==> src/rtl/uart_pkg.sv <==
// Shared UART constants and the transmitter state encoding.
// The receiver picks these up as well, so framing stays defined in one place.
package uart_pkg;

  localparam int BIT_TICKS  = 16;
  localparam int DATA_BITS  = 8;
  localparam int FRAME_BITS = 11;

  typedef enum logic [2:0] {
    IDLE   = 3'd0,
    START  = 3'd1,
    DATA   = 3'd2,
    PARITY = 3'd3,
    STOP   = 3'd4
  } tx_state_t;

endpackage

==> src/rtl/uart_tx.sv <==
// UART transmitter: holding register fed by a rising-edge write strobe, shift
// register serialising start / 8 data LSB-first / parity / stop at 16 clocks per bit.
module uart_tx
  import uart_pkg::*;
#(
  parameter int PARITYMODE = 1
) (
  input  logic       mclkx16,
  input  logic       reset,
  input  logic       write,
  input  logic [7:0] data,
  output logic       tx,
  output logic       txrdy,
  output logic       txempty,
  output logic [2:0] state
);

  localparam logic PAR_INIT = (PARITYMODE != 0);

  tx_state_t  st, nst;
  logic [3:0] cnt;
  logic [2:0] bitidx, nidx;
  logic [7:0] thr, tsr, ntsr;
  logic       thr_full;
  logic       par, npar;
  logic       write2;
  logic       load;
  logic       last;
  logic       tx_d;
  logic       wedge;

  assign wedge   = write & ~write2;
  assign last    = (cnt == 4'(BIT_TICKS - 1));
  assign txrdy   = ~thr_full;
  assign txempty = (st == IDLE) && !thr_full;
  assign state   = st;

  always_comb begin
    nst  = st;
    ntsr = tsr;
    npar = par;
    nidx = bitidx;
    load = 1'b0;
    case (st)
      IDLE:   if (thr_full) begin load = 1'b1; nst = START; end
      START:  if (last) begin nst = DATA; nidx = 3'd0; end
      DATA:   if (last) begin
                ntsr = tsr >> 1;
                npar = par ^ tsr[0];
                nidx = bitidx + 3'd1;
                if (bitidx == 3'(DATA_BITS - 1)) nst = PARITY;
              end
      PARITY: if (last) nst = STOP;
      STOP:   if (last) begin
                // A byte already waiting starts immediately: no idle gap.
                if (thr_full) begin load = 1'b1; nst = START; end
                else nst = IDLE;
              end
      default: nst = IDLE;
    endcase
    if (load) begin
      ntsr = thr;
      npar = PAR_INIT;
      nidx = 3'd0;
    end
    // tx is driven from the next state so the line is a clean register output.
    case (nst)
      START:   tx_d = 1'b0;
      DATA:    tx_d = ntsr[0];
      PARITY:  tx_d = npar;
      default: tx_d = 1'b1;
    endcase
  end

  always_ff @(posedge mclkx16 or negedge reset) begin
    if (!reset) begin
      st       <= IDLE;
      cnt      <= 4'd0;
      bitidx   <= 3'd0;
      tsr      <= 8'd0;
      par      <= 1'b0;
      thr      <= 8'd0;
      thr_full <= 1'b0;
      write2   <= 1'b0;
      tx       <= 1'b1;
    end else begin
      st     <= nst;
      tsr    <= ntsr;
      par    <= npar;
      bitidx <= nidx;
      tx     <= tx_d;
      write2 <= write;
      cnt    <= (st == IDLE) ? 4'd0 : cnt + 4'd1;
      if (load) begin
        thr_full <= 1'b0;
      end else if (wedge && !thr_full) begin
        thr      <= data;
        thr_full <= 1'b1;
      end
    end
  end

endmodule

==> config.mk <==
export PLATFORM = ihp-sg13g2
export DESIGN_NAME = uart_tx
export DESIGN_NICKNAME = d
export VERILOG_FILES = /design/src/rtl/uart_pkg.sv /design/src/rtl/uart_tx.sv
export SDC_FILE = /design/constraint.sdc
export NUM_CORES = 1
export LEC_CHECK = 0
export BUFFER_PORTS_ARGS = -buffer_cell sg13g2_buf_4
export CAP_MARGIN = 10
export CORE_MARGIN = 35
export CORE_UTILIZATION = 40
export CTS_BUF_LIST = sg13g2_buf_8 sg13g2_buf_16
export CTS_CLUSTER_SIZE = 8
export DETAILED_ROUTE_END_ITERATION = 10
export GPL_TIMING_DRIVEN = 0
export MAX_ROUTING_LAYER = Metal4
export SKIP_LAST_GASP = 1
export SLEW_MARGIN = 20
export SYNTH_ARGS = -nofsm -noshare
export SYNTH_HDL_FRONTEND = slang
export SYNTH_SLANG_ARGS = --single-unit
export TNS_END_PERCENT = 50
==> constraint.sdc <==
create_clock -name mclkx16 -period 3.8 [get_ports mclkx16]
set_clock_uncertainty 0.05 [all_clocks]
set_input_delay 0.38 -clock mclkx16 [delete_from_list [all_inputs] [get_ports mclkx16]]
set_output_delay 0.38 -clock mclkx16 [all_outputs]
set_load 0.03 [all_outputs]
==> flow_metrics.py <==
metrics = {
    "layout": {
        "final_nets": 161,
        "diodes": 0,
        "regArea_um2": 1470,
        "drive_above_1_share_pct": 21.3,
        "multi_input_area_um2": 851,
        "final_area_um2": 2890,
        "nFillCells": 306,
        "postLayoutCoreUtil_pct": 52.3,
        "area_growth_pct": 21.3,
    },
    "clock_tree": {
        "clock_latency_ns": 0.17,
        "postCtsResizedCells": 0,
        "clk_transition_reported_paths_ns": 0.02,
        "cts_buffers": 9,
        "cts_sinks": 30,
        "htreeDepth": 3,
        "clk_path_buf_depth": 2,
        "root_buffer": "buf_8",
        "postCtsSetupBuffers": 0,
        "ctsHoldBuffers": 0,
        "cts_tree": "built",
    },
    "detailed_routing": {
        "wirelength_um": 3810,
        "drtIter0Drc": 23,
        "dr.pass1.iters": 4,
        "drcViolationCount": 0,
        "via_per_inst": 5.90,
        "ant_nets": 0,
        "vias": 885,
        "wl_per_cell_um": 25.4,
    },
    "grt": {
        "grt_antenna_before_repair": 0,
        "track_usage_pct": 3.63,
        "grt_pass1_vias": 980,
        "grt_max_degree": 9,
        "grt_pass1_wl_um": 6070,
        "grt-ovfl-total": 0,
    },
    "timing": {
        "period_share_pct": 39.8,
        "post-route-min-period_ns": 1.51,
        "drv_fanout": 0,
        "rsz0062_at_grt": "false",
        "relSlewSlack_pct": 81.2,
        "finalHoldViolations": 0,
        "finalSetupViolations": 0,
        "timing.hold.ws_ns": 0.237,
        "worst-slew-pin-transition_ns": 0.471,
        "setup-tns-final_ns": 0,
        "worst_slack_ns": 2.29,
        "fmax_ghz": 0.661,
        "slew_violations": 0,
    },
    "power": {
        "peakVddDrop_mv": 1.23,
        "leakagePower_uw": 0.184,
        "p_per_area_nw_per_um2": 257,
        "p_comb_share_pct": 3.2,
        "clockPowerShare_pct": 35.7,
        "power.internal_uw": 636,
        "switching_share_pct": 14.2,
        "pwr-share-seq_pct": 61.1,
        "p_sw_uw": 105,
    },
    "placed_design": {
        "gp_congestion": 0.602,
        "dp_hpwl_um": 2840,
        "pre_cts_slack_ns": 2.28,
        "place_area_um2": 2660,
        "numPortBuffers": 16,
    },
    "floorplanning": {
        "ios": 17,
        "rows": 19,
        "core_um2": 5520,
        "start_util_pct": 43.2,
        "die_h_um": 147,
        "chipWidth_um": 147,
        "die-area_um2": 21700,
        "tap_cells": 0,
    },
    "setup_path": {
        "cp.required_ns": 3.79,
        "critPathLaunch": "cnt[0]",
        "r2r-start": "cnt[0]",
        "start_kind": "flip-flop",
        "cp.arrival_ns": 1.50,
        "critPathKind": "flip-flop to flip-flop",
        "worstRegToRegCells": 6,
        "crit_path_max_fanout": 8,
        "cp-end-kind": "flip-flop",
    },
    "synthesis": {
        "synth.top_cell.area_share_pct": 61.7,
        "ys_warn_count": 1,
        "syn_area_per_cell_um2": 20.5,
        "yosysSeqAreaShare_pct": 61.7,
        "syn_area_um2": 2380,
        "synth_common_cells": "dfrbpq_1, nand2_1, mux2_1, nor2_1, a22oi_1",
        "synth_flop_cell": "dfrbpq_1",
        "synth.area.top_cells": "dfrbpq_1, mux2_1, nand2_1",
        "synth_area_leader_cell": "dfrbpq_1",
        "synth_most_common_cell": "dfrbpq_1",
        "syn-num-nets": 127,
        "yosysUniqueCellTypes": 24,
        "synth_seq_cells": 30,
        "synthCells": 116,
    },
    "min_path": {
        "hp-class": "flip-flop to flip-flop",
        "holdPathStages": 2,
        "hold_path.startpoint": "thr[7]",
    },
    "run_status": {
        "status": "finished, final reports clean",
    },
    "run": {
        "maxCapViolations": 0,
    },
}
worst paths after layout:
kind | slack [ns] | to
worst max-delay path | 2.29 | tx
worst min-delay path | 0.24 | tsr[7]
worst max register to register | 2.29 | tx
worst min register to register | 0.24 | tsr[7]
max in group asynchronous | 2.90 | state[2]
min in group asynchronous | 0.50 | tsr[2]
worst max-delay path: stages (launching register included):
cell and delay, ns:
dfrbpq_1 0.22, nand4_1 0.26, a21oi_1 0.24, buf_2 0.14, buf_1 0.18, mux2_1 0.21
o21ai_1 0.08
area by class of cell:
class                           count  area share, %
Sequential cell                    30           50.9
Multi-Input combinational cell     79           29.5
Timing Repair Buffer               23           9.81
Clock buffer                        9           7.35
Buffer                              2           1.13
Inverter                            5          0.943
Clock inverter                      2          0.377
layer usage:
| metal | vias to the layer above | routed length [um] | track usage (%) |
|---|---|---|---|
| Metal1 | 497 | - | - |
| Metal2 | 378 | 2060 | 6.19 |
| Metal3 | 10 | 1720 | 4.49 |
| Metal4 | 0 | 37 | 0 |
| Metal5 | - | 0 | - |
stage by stage:
stage	std cells	power (uW)
floorplan	116	465
global placement	132	478
detailed placement	139	480
CTS	150	749
global route	150	763
finish	150	741
cells by family (layout without fill, tap and decap cells):
| kind of cell | count (synthesis) | after routing | share of synthesized area [%] |
|---|---|---|---|
| and+or+nand+nor | 43 | 43 | 15.4 |
| AOI/OAI and AO/OA | 20 | 20 | 8.60 |
| xor gates and xnor gates | 4 | 4 | 2.44 |
| DFF | 30 | 30 | 61.7 |
| buffers and inverters | 7 | 41 | 2.52 |
| muxes | 12 | 12 | 9.30 |
cells in the final DEF (no fill, tap or decap), drive strengths merged:
cell type / Yosys / layout
inv: 5 / 7
xor2: 2 / 2
or2: 2 / 2
nor2: 9 / 9
a21o: 3 / 3
nand4: 1 / 1
buf: 2 / 34
nor3: 4 / 4
and2: 1 / 1
nor2b: 1 / 1
nand2b: 5 / 5
xnor2: 2 / 2
nand2: 16 / 16
a22oi: 7 / 7
a21oi: 5 / 5
and3: 1 / 1
mux2: 12 / 12
dfrbpq: 30 / 30
o21ai: 5 / 5
nand3: 3 / 3
sequential cells by signal (all words and copies together) (netlist names):
| signal | count |
|---|---|
| thr_full | 1 |
| state | 3 |
| tx | 1 |
| par | 1 |
| write2 | 1 |
| tsr | 8 |
| bitidx | 3 |
| thr | 8 |
| cnt | 4 |
power groups by stage:
stage | sequential (uW) | clock [uW] | combinational (uW)
after floorplan | 454 | 0 | 11.5
after global placement | 456 | 0 | 22.3
after detailed placement | 456 | 0 | 24.0
after CTS | 453 | 271 | 24.3
after global routing | 454 | 282 | 26.5
final | 453 | 265 | 23.7
Note: power is estimated with default switching activity, not from simulation.
